[src/rtl/trial_sequencer.sv]
// trial_sequencer: sequences trials (index, active window, goal/timeout end, rest gap) for one run
//   clk         in   system clock, rising edge
//   reset       in   asynchronous active-low reset
//   start_run   in   pulse, begins a run from IDLE or DONE
//   abort       in   synchronous return to IDLE, clears index and tallies
//   step_en     in   one network update step elapsed
//   goal_hit    in   agent reached goal (RUN only)
//   iTrial      out  current trial index, changes only when entering LOAD
//   active      out  high in RUN
//   trial_load  out  high in LOAD, iTrial is new and stable
//   trial_done  out  registered pulse in first REST cycle
//   rewarded    out  with trial_done: 1 = goal, 0 = timeout
//   steps_taken out  step count of the last finished trial
//   n_success   out  rewarded trials in the current run
//   run_done    out  high in DONE
`timescale 1ns/1ps
module trial_sequencer #(
   parameter int NTRIAL      = 260,
   parameter int MAX_STEPS   = 1000,
   parameter int REST_CYCLES = 16,
   parameter int STEP_W      = 16
) (
   input  logic              clk,
   input  logic              reset,
   input  logic              start_run,
   input  logic              abort,
   input  logic              step_en,
   input  logic              goal_hit,
   output logic [9:0]        iTrial,
   output logic              active,
   output logic              trial_load,
   output logic              trial_done,
   output logic              rewarded,
   output logic [STEP_W-1:0] steps_taken,
   output logic [9:0]        n_success,
   output logic              run_done
);
   localparam int RW = $clog2(REST_CYCLES + 1);
   typedef enum logic [2:0] {IDLE, LOAD, RUN, REST, DONE} state_t;
   state_t state, state_n;
   logic [STEP_W-1:0] step_cnt;
   logic [RW-1:0] rest_cnt;
   logic goal, tmo, rest_end, last, start_ok;
   always_ff @(posedge clk or negedge reset)
      if (!reset) state <= IDLE;
      else state <= state_n;
   always_comb begin
      goal     = state == RUN && goal_hit;
      tmo      = state == RUN && step_en && step_cnt == STEP_W'(MAX_STEPS - 1);
      rest_end = state == REST && rest_cnt == RW'(REST_CYCLES - 1);
      last     = iTrial == 10'(NTRIAL - 1);
      start_ok = start_run && (state == IDLE || state == DONE);
      state_n  = state;
      if (abort) state_n = IDLE;
      else
         unique case (state)
            IDLE:    state_n = start_run ? LOAD : IDLE;
            LOAD:    state_n = RUN;
            RUN:     state_n = (goal || tmo) ? REST : RUN;
            REST:    state_n = rest_end ? (last ? DONE : LOAD) : REST;
            DONE:    state_n = start_run ? LOAD : DONE;
            default: state_n = IDLE;
         endcase
   end
   always_ff @(posedge clk or negedge reset)
      if (!reset) begin
         iTrial      <= '0;
         step_cnt    <= '0;
         rest_cnt    <= '0;
         steps_taken <= '0;
         n_success   <= '0;
         trial_done  <= 1'b0;
         rewarded    <= 1'b0;
      end else begin
         trial_done <= 1'b0;
         rewarded   <= 1'b0;
         if (abort) begin
            iTrial      <= '0;
            step_cnt    <= '0;
            rest_cnt    <= '0;
            steps_taken <= '0;
            n_success   <= '0;
         end else begin
            if (start_ok) begin
               iTrial    <= '0;
               n_success <= '0;
            end
            if (state == LOAD) step_cnt <= '0;
            if (state == RUN) begin
               if (goal) begin
                  trial_done  <= 1'b1;
                  rewarded    <= 1'b1;
                  rest_cnt    <= '0;
                  n_success   <= n_success == 10'(NTRIAL) ? n_success : n_success + 10'd1;
                  // a step landing in the goal cycle still counts toward this trial
                  steps_taken <= (step_en && step_cnt != '1) ? step_cnt + STEP_W'(1) : step_cnt;
               end else if (tmo) begin
                  trial_done  <= 1'b1;
                  rest_cnt    <= '0;
                  steps_taken <= STEP_W'(MAX_STEPS);
               end else if (step_en && step_cnt != '1) step_cnt <= step_cnt + STEP_W'(1);
            end
            if (state == REST) begin
               rest_cnt <= rest_end ? '0 : rest_cnt + RW'(1);
               if (rest_end && !last) iTrial <= iTrial + 10'd1;
            end
         end
      end
   assign active     = state == RUN;
   assign trial_load = state == LOAD;
   assign run_done   = state == DONE;
endmodule

[config.mk]
export PLATFORM = ihp-sg13g2
export DESIGN_NAME = trial_sequencer
export DESIGN_NICKNAME = d
export VERILOG_FILES = /design/src/rtl/trial_sequencer.sv
export SDC_FILE = /design/constraint.sdc
export NUM_CORES = 1
export LEC_CHECK = 0
export ABC_AREA = 1
export BUFFER_PORTS_ARGS = -buffer_cell sg13g2_buf_4
export CAP_MARGIN = 20
export CORE_MARGIN = 24
export CORE_UTILIZATION = 50
export DETAILED_ROUTE_END_ITERATION = 8
export GPL_TIMING_DRIVEN = 0
export PLACE_DENSITY_LB_ADDON = 0.15
export SLEW_MARGIN = 5
export SYNTH_ARGS = -nofsm -noshare
export SYNTH_HDL_FRONTEND = slang
export SYNTH_SLANG_ARGS = --single-unit
[constraint.sdc]
create_clock -name clk -period 3.3 [get_ports clk]
set_input_delay 0.33 -clock clk [delete_from_list [all_inputs] [get_ports clk]]
set_output_delay 0.33 -clock clk [all_outputs]
set_load 0.02 [all_outputs]
**Yosys cells after proc, flatten, opt, wreduce, memory -nomap -nowiden**

Cells that the tools add are included.

- Bits in registers: 62
- Bits of input ports: 6
- Output and inout port bits: 41
- Logic and storage cells: 79

- Add/subtract/negate cells: 4
- Equality and inequality tests: 10
- Muxes and demuxes: 40
- Reductions and logical operators: 17

Operators with widths:

| kind | count |
|---|---|
| 16-bit two-way mux | 11 |
| 10-bit two-way mux | 9 |
| 5-bit two-way mux | 6 |
| 10-bit by 1-bit adder with 10-bit output (second input constant) | 2 |
| 10-bit by 9-bit equality test with 1-bit output (second input constant) | 2 |
| 16-bit by 1-bit adder with 16-bit output (second input constant) | 1 |
| 16-bit by 10-bit equality test with 1-bit output (second input constant) | 1 |
| 16-bit inequality test (second input constant) | 1 |
| 3-bit one-hot mux with 5 select lines | 1 |
| 3-bit two-way mux | 4 |
| 1-bit two-way mux | 9 |
| 1-bit logical AND | 7 |
| 3-bit by 2-bit equality test with 1-bit output (second input constant) | 2 |
| 3-bit nonzero test | 2 |
| 5-bit by 1-bit adder with 5-bit output (second input constant) | 1 |
| 5-bit by 4-bit equality test with 1-bit output (second input constant) | 1 |
| 4-bit inequality test (second input constant) | 1 |
| 2-bit AND reduction | 2 |
| 4-bit nonzero test | 1 |
| 3-bit by 1-bit equality test with 1-bit output (second input constant) | 1 |
| 3-bit equality test (second input constant) | 1 |
| 3-bit zero test | 1 |
| 1-bit logical OR | 2 |
| 2-bit nonzero test | 1 |
| 1-bit zero test | 1 |

**Depth between registers and ports, before layout**

Gate-level depths: netlist (run 1).

- Depth in word-level cells: 8
- Mapped depth: 12

**Worst setup path after synthesis (run 1)**

Ideal clock, no wire load.

- Path type: flip-flop to flip-flop
- Start: register step_cnt[0]
- End: register steps_taken[2]
- Library setup time: 0.130 ns
- Arrival time: 1.459 ns
- Required time: 3.170 ns
- Path slack: 1.711 ns
- Cell stages (with the launch flop): 12
- Buffers on the path: 1
- Cells stage by stage: dfrbpq_1 -> nand2_2 -> nor3_2 -> nand4_1 -> nor3_2 -> nand4_1 -> nand2_2 -> nand2_2 -> buf_4 -> nand2b_1 -> nand3_1 -> o21ai_1

- Longest elaborated chain between the ends: 6
- Elaborated cells between the ends (all ways): 11
- Classes of those cells: add/sub (1); eq/ne (2); mux (4); reduce/logical (4)

Ends and longest elaborated chain:

| what | RTL line | RTL |
|---|---|---|
| start: declaration | 41 | `logic [STEP_W-1:0] step_cnt;` |
| start signal: assignment | 101 | `end else if (step_en && step_cnt != '1) step_cnt <= step_cnt + STEP_W'(1);` |
| parallel branches: the longest is 6 deep, another holds 16-bit by 1-bit adder with 16-bit output | - |  |
| end signal: assignment | 96 | `steps_taken <= (step_en && step_cnt != '1) ? step_cnt + STEP_W'(1) : step_cnt;` |
| end signal: assignment | 100 | `steps_taken <= STEP_W'(MAX_STEPS);` |
| end: declaration | 34 | `output logic [STEP_W-1:0] steps_taken,` |

Parallel ways; which one is timed is not known. The select of a mux whose other input is x is not followed.
A chain may end at the register's enable or synchronous reset.

**Worst setup path after layout (run 1)**

- Start: register step_cnt[0]
- End: register steps_taken[8]

Same word-level chain as after synthesis.

==> flow_metrics.env, run 1 <==
export IMPL_max_freq_mhz=412
export IMPL_cts_root_buf="buf_4"
export IMPL_ctsHtreeMaxLevel=4
export IMPL_crit_required_ps=3520
export IMPL_ys_warn_count=1
export IMPL_cts_hold_buffers_added=0
export IMPL_final_cell_area_um2=7320
export IMPL_wl_metal3_um=5650
export IMPL_hold_viol=0
export IMPL_p_seq_frac=0.604
export IMPL_clock_sinks=62
export IMPL_worst_setup_hold_path_clk_slew_ps=30
export IMPL_cts_setup_buffers=0
export IMPL_start_util=0.523
export IMPL_grt_usage=0.0716
export IMPL_setup_viol=0
export IMPL_firstDrtPassIters=4
export IMPL_status="complete, but fails checks"
export IMPL_holdPathStages=4
export IMPL_antenna_found_initial=0
export IMPL_r2r_end="steps_taken[8]"
export IMPL_dr_wl_metal4_um=324
export IMPL_syn_area_um2=6090
export IMPL_metal2_length_um=6400
export IMPL_cts_buffers=17
export IMPL_post_drt_wl_per_cell_um=23.9
export IMPL_ctsResizeCount=0
export IMPL_place_area_um2=6920
export IMPL_min_to="state[2]"
export IMPL_diodes=0
export IMPL_grt_pass1_vias=3182
export IMPL_dieArea_um2=25100
export IMPL_clkPwrFrac=0.329
export IMPL_arrival_ps=2650
export IMPL_place_hpwl_um=9790
export IMPL_overflow=0
export IMPL_power_switching_mw=0.296
export IMPL_synthCells=428
export IMPL_period_share=0.736
export IMPL_rr_startpoint="step_cnt[0]"
export IMPL_area_growth_pct=20.3
export IMPL_drt_initial_drc_count=150
export IMPL_yosysSeqAreaShare=0.499
export IMPL_cts_tree="done"
export IMPL_violations="max-fanout violations"
export IMPL_rsz0062_at_grt="false"
export IMPL_die_height_um=158
export IMPL_maxCapViolations=0
export IMPL_slew_viol_final=0
export IMPL_drive_gt1_frac=0.149
export IMPL_p_comb_frac=0.067
export IMPL_grt_max_degree=17
export IMPL_io_pins=47
export IMPL_vdd_drop_max_v=0.00231
export IMPL_worst_pin_slew_ps=363
export IMPL_gp_congestion=0.480
export IMPL_nWellTaps=0
export IMPL_synth_nets=434
export IMPL_leakagePower_nw=309
export IMPL_drv_fanout=1
export IMPL_cp_end_kind="flip-flop"
export IMPL_nets=523
export IMPL_port_buffers=45
export IMPL_synth_cell_types=25
export IMPL_setup_tns_ps=0
export IMPL_cts_buffer_depth=2
export IMPL_p_int_mw=1.45
export IMPL_start_kind="flip-flop"
export IMPL_p_sw_frac=0.170
export IMPL_remaining_drc_errors=0
export IMPL_rows=28
export IMPL_num_vias=3110
export IMPL_dieWidth_um=158
export IMPL_syn_avg_cell_area_um2=14.2
export IMPL_core_area_um2=11600
export IMPL_avgViaCountPerCell=6.02
export IMPL_powerDensity_nw_per_um2=238
export IMPL_detail_route_antenna_nets=0
export IMPL_synth_seq_cells=62
export IMPL_r2r_cells=14
export IMPL_finClkSkew_ps=4.19
export IMPL_top_layer="Metal4"
export IMPL_max_slew_margin_rel=0.855
export IMPL_critPathKind="flip-flop to flip-flop"
export IMPL_hold_path_class="input pin to flip-flop"
export IMPL_routed_wl_um=12400
export IMPL_clk_insertion_delay_late_ps=330
export IMPL_hold_path_startpoint="start_run"
export IMPL_r2r_slack_ps=870
export IMPL_critPathMaxFanout=8
export IMPL_fin_crit_ps=2430
export IMPL_grt_pass1_wl_um=19900
[metrics by stage]
stage	total power, mW	setup slack [ps]	hold WS, ps	std cells	utilization
floorplan	1.12	1710	249	428	-
global route	1.79	560	225	517	0.629
finish	1.74	870	224	517	0.629
detailed placement	1.18	916	267	498	0.595
global placement	1.17	1230	267	473	0.579
CTS	1.75	899	216	517	0.629
[worst max path at each step]
stage	from	endpoint	depth (start not counted)
after floorplan	step_cnt[0]	steps_taken[2]	11
after global placement	step_cnt[0]	steps_taken[7]	12
after detailed placement	step_cnt[0]	steps_taken[7]	14
after CTS	step_cnt[0]	steps_taken[7]	14
after global routing	step_cnt[0]	step_cnt[7]	13
final	step_cnt[0]	steps_taken[8]	14
[layout by cell type (no fill, tap or decap)]
cell	synthesis	routed
nor3_1	20	20
and3_1	2	2
buf_4	2	48
buf_8	1	17
xnor2_1	7	7
nand2b_1	4	4
inv_1	58	60
nor2b_1	7	7
a21o_1	3	3
o21ai_1	16	16
nor3_2	7	7
buf_2	1	1
dfrbpq_1	62	62
nor2_1	32	32
xor2_1	2	2
a22oi_1	1	1
and4_1	1	1
nand4_1	6	6
nand2_1	90	90
nand2_2	4	4
buf_1	9	34
nand3_1	42	42
nor4_1	4	4
a21oi_1	43	43
and2_1	4	4
[power groups by stage]
stage | Clock (mW) | Combinational (mW) | Sequential (mW)
after CTS | 0.578 | 0.118 | 1.05
after floorplan | 0 | 0.0568 | 1.07
final | 0.574 | 0.117 | 1.05
after global routing | 0.612 | 0.130 | 1.05
after global placement | 0 | 0.107 | 1.06
after detailed placement | 0 | 0.117 | 1.06
[state kept, by name, summed over array words and instances, names as in the netlist]
signal,flops
step_cnt,16
steps_taken,16
iTrial,10
n_success,10
rest_cnt,5
state,3
rewarded,1
trial_done,1
[kinds of logic after synthesis]
| logic type | share of synthesized area |
|---|---|
| AOI/OAI and AO/OA | 0.0960 |
| xor gates and xnor gates | 0.0215 |
| and+or+nand+nor | 0.311 |
| DFF | 0.499 |
| buffers and inverters | 0.0727 |
[Yosys cell counts, drive strengths merged]
library cell,instances,area share
and3,2,0.0042
nor3,27,0.049
o21ai,16,0.024
nor2,32,0.038
a21o,3,0.0063
a22oi,1,0.0018
nand2,94,0.11
nor2b,7,0.010
and4,1,0.0024
a21oi,43,0.064
nand4,6,0.011
dfrbpq,62,0.50
nor4,4,0.0072
buf,13,0.021
nand3,42,0.063
and2,4,0.0060
xor2,2,0.0048
inv,58,0.052
nand2b,4,0.0060
xnor2,7,0.017
[layout make-up]
class	count	area, um^2
fill	620	4310
sequential	62	3040
multi-input combinational	295	2610
timing repair buffer	70	835
clock buffer	17	392
inverter	58	316
buffer	13	127
clock inverter	2	10.9
[layer usage]
metal | vias to the layer above | GRT usage
Metal1 | 1628 | -
Metal2 | 1429 | 0.177
Metal3 | 53 | 0.113
Metal4 | 0 | 0.00333
Metal5 | - | 0
[worst max-delay path: stages (launching register included)]
cell and delay [ps]:
dfrbpq_1 260, nand2_2 120, nor3_2 160, nand4_1 360
nor3_2 220, nand4_1 250, nand2_2 70, buf_1 180
nand2_2 140, buf_4 110, buf_1 150, nand2_1 60
nand3_1 120, nand2_1 60, nand2_1 50
Power figures use the tool's default switching activity.
==> inputs of run 2 (changes only) <==
==> constraint.sdc (replaced) <==
create_clock -name clk -period 2.4 [get_ports clk]
set_input_delay 0.24 -clock clk [delete_from_list [all_inputs] [get_ports clk]]
set_output_delay 0.24 -clock clk [all_outputs]
set_load 0.02 [all_outputs]
==> run 2 against run 1 <==
The run still ends with max-fanout violations unresolved. Critical path depth rose by 1. First-iteration DRC count rose by 11%. Worst hold slack got worse by 89 ps. Clock-buffer cell count unchanged. Sequential share of layout area is 0.14 points lower. Non-clock buffer count up 3. Combinational power increased by 38%. Wire length rose by 0.53%. Final cell count increased by 0.58%.
==> flow_metrics.env, run 2 (synthesized netlist as in run 1, its figures left out) <==
export IMPL_status="complete, but fails checks"
export IMPL_violations="max-fanout violations"
export IMPL_period_share=0.878
export IMPL_num_vias=3121
export IMPL_finClkSkew_ps=3.44
export IMPL_core_area_um2=11600
export IMPL_final_cell_mix="90 x nand2_1, 62 x dfrbpq_1, 60 x inv_1, 48 x buf_4, 43 x a21oi_1"
export IMPL_power_total_mw=2.40
export IMPL_hold_viol=0
export IMPL_remaining_drc_errors=0
export IMPL_multi_input_area_um2=2610
export IMPL_dieWidth_um=158
export IMPL_place_area_um2=6920
export IMPL_grt_pass1_wl_um=19900
export IMPL_setup_viol=0
export IMPL_fin_crit_ps=2110
export IMPL_holdPathStages=4
export IMPL_drt_initial_drc_count=167
export IMPL_detail_route_antenna_nets=0
export IMPL_rsz0062_at_grt="false"
export IMPL_grt_pass1_vias=3179
export IMPL_clk_insertion_delay_late_ps=330
export IMPL_diodes=0
export IMPL_vdd_drop_max_v=0.00318
export IMPL_metal3_usage=0.113
export IMPL_worst_slack_ps=293
export IMPL_path_depth=15
export IMPL_crit_chain="nand2_2 > nor3_2 > nand4_1 > buf_2 > nor3_2 > nand4_1 > nand2_2 > buf_2 > nand2_2 > buf_4 > buf_1 > nand2_1 > nand3_1 > nand2_1 > nand2_1"
export IMPL_start_util=0.523
export IMPL_drive_gt1_frac=0.152
export IMPL_hold_path_class="input pin to flip-flop"
export IMPL_antenna_found_initial=0
export IMPL_regArea_um2=3040
export IMPL_max_stage_delay_ps=260
export IMPL_place_hpwl_um=9790
export IMPL_gp_congestion=0.480
export IMPL_clock_sinks=62
export IMPL_die_height_um=158
export IMPL_reg_largest_list="step_cnt (16), steps_taken (16)"
export IMPL_nWellTaps=0
export IMPL_cp_num_buf_inv=4
export IMPL_nets=526
export IMPL_ctsHtreeMaxLevel=4
export IMPL_firstDrtPassIters=5
export IMPL_port_buffers=45
export IMPL_slew_viol_final=0
export IMPL_grtUsagemetal2=0.178
export IMPL_dieArea_um2=25100
export IMPL_powerDensity_nw_per_um2=326
export IMPL_fillers=616
export IMPL_worst_pin_slew_ps=352
export IMPL_start_kind="flip-flop"
export IMPL_io_pins=47
export IMPL_slowest_stage="dfrbpq_1"
export IMPL_crit_required_ps=2620
export IMPL_busiest_layer="Metal2"
export IMPL_critPathKind="flip-flop to flip-flop"
export IMPL_routed_wl_um=12400
export IMPL_cts_buffer_depth=2
export IMPL_cts_root_buf="buf_4"
export IMPL_final_cell_area_um2=7350
export IMPL_arrival_ps=2320
export IMPL_critPathMaxFanout=8
export IMPL_grt_usage=0.0717
export IMPL_maxCapViolations=0
export IMPL_overflow=0
export IMPL_max_freq_mhz=475
export IMPL_drv_fanout=1
export IMPL_grt_max_degree=17
export IMPL_setup_tns_ps=0
export IMPL_metal4_usage=0.00333
export IMPL_area_growth_pct=20.8
export IMPL_cp_end_kind="flip-flop"
export IMPL_rows=28
export IMPL_avgViaCountPerCell=6.00
export IMPL_cts_tree="done"
export IMPL_leakagePower_nw=308
export IMPL_final_common_cell="nand2_1"
export IMPL_max_slew_margin_rel=0.859
export IMPL_dp_slack_ps=15.9
export IMPL_worst_setup_hold_path_clk_slew_ps=30
export IMPL_post_drt_wl_per_cell_um=23.9
export IMPL_path_delay_family="simple AND/OR/NAND/NOR gates"
export IMPL_cts_buffers=17
export IMPL_r2r_cells=15
[run 2: cell count changes in the layout (fill, tap and decap cells not counted)]
| cell | before | now |
|---|---|---|
| buf_1 | 34 | 35 |
| buf_2 | 1 | 3 |
[run 2: cell type report]
| cell class | count | share of cell area |
|---|---|---|
| plain buffers | 13 | 0.0173 |
| clock buffers | 17 | 0.0533 |
| clock inverters | 2 | 0.00148 |
| inverters | 58 | 0.0430 |
| multi-input cells | 295 | 0.355 |
| flip-flops and latches | 62 | 0.413 |
| repair buffers | 73 | 0.117 |
[run 2: stage by stage]
| step | hold slack (ps) | utilization | std cells |
|---|---|---|---|
| after floorplan | 249 | - | 428 |
| after global placement | 267 | 0.579 | 473 |
| after detailed placement | 267 | 0.595 | 498 |
| after CTS | 126 | 0.631 | 519 |
| after global routing | 135 | 0.632 | 520 |
| final | 135 | 0.632 | 520 |
[run 2: power breakdown]
group          total [mW]  internal [mW]  switching [mW]
registers            1.45           1.43          0.0141
clock network       0.789          0.504           0.284
logic               0.161         0.0537           0.108
total                2.40           1.99           0.406
[run 2: worst reg2reg max path: cells and delay by family, from the launching register on]
family / cells / stage delay (ps)
buffers and inverters: 4 / 510
flip-flops: 1 / 260
AND/OR/NAND/NOR: 11 / 1230
[run 2: final timing paths]
check | startpoint | endpoint | slack, ps
min in group asynchronous | reset | rest_cnt[4] | 240
min reg2reg | rest_cnt[4] | rest_cnt[4] | 270
max | step_cnt[0] | steps_taken[8] | 290
min | start_run | state[2] | 130
max reg2reg | step_cnt[0] | steps_taken[8] | 290
max in group asynchronous | reset | rewarded | 1550
[run 2: per-layer routing]
| layer | part of all wire | vias up | wire [um] |
|---|---|---|---|
| Metal1 | - | 1636 | - |
| Metal2 | 0.52 | 1421 | 6450 |
| Metal3 | 0.45 | 62 | 5610 |
| Metal4 | 0.029 | 2 | 366 |
| Metal5 | 0.000080 | - | 1 |
[run 2: what timing repair did]
item | CTS | global route
gates resized for setup | 0 | 1
setup buffers | 2 | 1
endpoints found under the hold margin | 0 | 0
endpoints found under the setup margin | 1 | 22
pin swaps | 1 | 1
hold buffers | 0 | 0
==> inputs of run 3 (changes only) <==
--- a/config.mk
+++ b/config.mk
@@ -9,10 +9,11 @@
 export BUFFER_PORTS_ARGS = -buffer_cell sg13g2_buf_4
 export CAP_MARGIN = 20
 export CORE_MARGIN = 24
-export CORE_UTILIZATION = 50
+export CORE_UTILIZATION = 30
 export DETAILED_ROUTE_END_ITERATION = 8
 export GPL_TIMING_DRIVEN = 0
 export PLACE_DENSITY_LB_ADDON = 0.15
+export RECOVER_POWER = 100
 export SLEW_MARGIN = 5
 export SYNTH_ARGS = -nofsm -noshare
 export SYNTH_HDL_FRONTEND = slang
==> run 3 against run 2 <==
The flow still finishes with violations (max-fanout violations). Final area is 0.47% higher. Via count is 1.1% lower. Non-clock buffer count stayed put. Clock power is 75% higher. Clock skew is 0.88 ps higher. Combinational power is 6% lower. Final cell count stayed put. Sequential share of layout area is 0.19 points lower. Register-to-register slack worse by 60 ps. Worst setup slack worse by 63 ps. Sequential power hardly changed. Clock-buffer cell count stayed put. Critical endpoint is now steps_taken[12]. Largest power group unchanged. Highest routed layer unchanged.
==> flow_metrics.env, run 3 (synthesized netlist as in run 1, its figures left out) <==
export IMPL_regArea_um2=3040
export IMPL_r2r_end="steps_taken[12]"
export IMPL_slew_viol_final=0
export IMPL_reg_largest_list="step_cnt (16), steps_taken (16)"
export IMPL_avgViaCountPerCell=5.94
export IMPL_period_share=0.904
export IMPL_finClkSkew_ps=4.32
export IMPL_ctsHtreeMaxLevel=4
export IMPL_diodes=0
export IMPL_dp_slack_ps=7.03
export IMPL_grt_pass1_wl_um=21300
export IMPL_violations="max-fanout violations"
export IMPL_vdd_drop_max_v=0.0100
export IMPL_maxCapViolations=0
export IMPL_drive_gt1_frac=0.0615
export IMPL_cts_buffer_depth=2
export IMPL_detail_route_antenna_nets=0
export IMPL_firstDrtPassIters=4
export IMPL_worst_setup_hold_path_clk_slew_ps=30
export IMPL_area_growth_pct=21.3
export IMPL_cts_tree="done"
export IMPL_finish_utilization=0.372
export IMPL_die_height_um=190
export IMPL_min_to="state[2]"
export IMPL_critPathMaxFanout=8
export IMPL_max_freq_mhz=461
export IMPL_grt_pass1_vias=3204
export IMPL_r2r_cells=14
export IMPL_worst_slack_ps=230
export IMPL_final_cell_mix="90 x nand2_1, 78 x buf_1, 62 x dfrbpq_1, 60 x inv_1, 43 x a21oi_1"
export IMPL_post_drt_wl_per_cell_um=25.8
export IMPL_start_util=0.306
export IMPL_max_slew_margin_rel=0.845
export IMPL_remaining_drc_errors=0
export IMPL_nets=526
export IMPL_cts_root_buf="buf_8"
export IMPL_drv_fanout=1
export IMPL_clk_insertion_delay_late_ps=290
export IMPL_fin_crit_ps=2170
export IMPL_core_area_um2=19900
export IMPL_setup_viol=0
export IMPL_powerDensity_nw_per_um2=403
export IMPL_crit_required_ps=2570
export IMPL_drt_initial_drc_count=172
export IMPL_r2r_slack_ps=230
export IMPL_leakagePower_nw=809
export IMPL_clock_sinks=62
export IMPL_hold_viol=0
export IMPL_cts_buffers=17
export IMPL_num_vias=3088
export IMPL_grt_max_degree=17
export IMPL_worst_pin_slew_ps=388
export IMPL_setup_tns_ps=0
export IMPL_hold_path_startpoint="start_run"
export IMPL_place_hpwl_um=10500
export IMPL_hold_path_class="input pin to flip-flop"
export IMPL_overflow=0
export IMPL_final_common_cell="nand2_1"
export IMPL_io_pins=47
export IMPL_cp_end_kind="flip-flop"
export IMPL_arrival_ps=2340
export IMPL_start_kind="flip-flop"
export IMPL_rows=37
export IMPL_rsz0062_at_grt="false"
export IMPL_port_buffers=45
export IMPL_cts_hold_buffers_added=0
export IMPL_antenna_found_initial=0
export IMPL_gp_congestion=0.497
export IMPL_holdPathStages=4
export IMPL_status="complete, but fails checks"
export IMPL_dieArea_um2=36300
export IMPL_multi_input_area_um2=2580
export IMPL_dieWidth_um=190
export IMPL_fillers=1306
export IMPL_grt_usage=0.0521
export IMPL_rr_startpoint="step_cnt[0]"
export IMPL_critPathKind="flip-flop to flip-flop"
export IMPL_routed_wl_um=13400
export IMPL_nWellTaps=0
==> run 3: cell types whose count changed in the layout (fill, tap and decap cells not counted), sizes merged <==
cell / previous run / this run
buf: 103 / 102
dlygate4sd2: 0 / 1
==> run 3: routing by layer <==
layer	part of all wire	vias to the layer above	track usage	wire, um
Metal1	-	1631	-	-
Metal2	0.50	1396	0.124	6680
Metal3	0.48	56	0.0883	6420
Metal4	0.025	5	0	336
Metal5	0.00067	-	0	9
==> run 3: worst max path at each step <==
stage	startpoint	endpoint	slack, ps	depth (start not counted)
floorplan	step_cnt[0]	steps_taken[2]	810	11
detailed placement	step_cnt[0]	steps_taken[12]	7	13
finish	step_cnt[0]	steps_taken[12]	230	14
global route	step_cnt[0]	steps_taken[12]	30	14
global placement	step_cnt[0]	steps_taken[12]	310	11
CTS	step_cnt[0]	steps_taken[2]	160	14
==> run 3: worst max-delay path, cell delays in order, from the launching register on <==
cell      delay, ps
dfrbpq_1        260
nand2_2         120
nor3_2          150
nand4_1         130
buf_1           120
nor3_2          150
nand4_1         220
nand2_2          80
buf_2           150
nand2_2         120
buf_4           110
buf_1           170
o21ai_1         150
nand2_1          90
nand2_1          40
==> run 3: cell type report <==
type	count	share of cell area
inverter	58	0.0428
timing repair buffer	73	0.0759
sequential	62	0.411
clock inverter	2	0.00147
buffer	13	0.0170
multi-input combinational	295	0.350
clock buffer	17	0.101
==> run 3: through the flow <==
| step | hold WS, ps | cells | instance area, um^2 | power [mW] |
|---|---|---|---|---|
| 3_5_place_dp | 269 | 498 | 6920 | 1.63 |
| 3_3_place_gp | 261 | 473 | 6740 | 1.61 |
| 4_1_cts | 183 | 519 | 7700 | 3.02 |
| 5_1_grt | 214 | 520 | 7380 | 3.07 |
| 2_1_floorplan | 249 | 428 | 6090 | 1.54 |
| 6_report | 194 | 520 | 7380 | 2.98 |
==> run 3: what timing repair did <==
item | 4_1_cts | 5_1_grt
endpoints found under the setup margin | 2 | 16
gates resized for setup | 0 | 1
setup buffers | 2 | 1
pin swaps | 1 | 1
==> run 3: report_power, final <==
group	switching (mW)	internal (mW)	total [mW]
Sequential	0.0134	1.43	1.45
Clock	0.381	0.997	1.38
Combinational	0.107	0.0436	0.151
Total	0.501	2.48	2.98
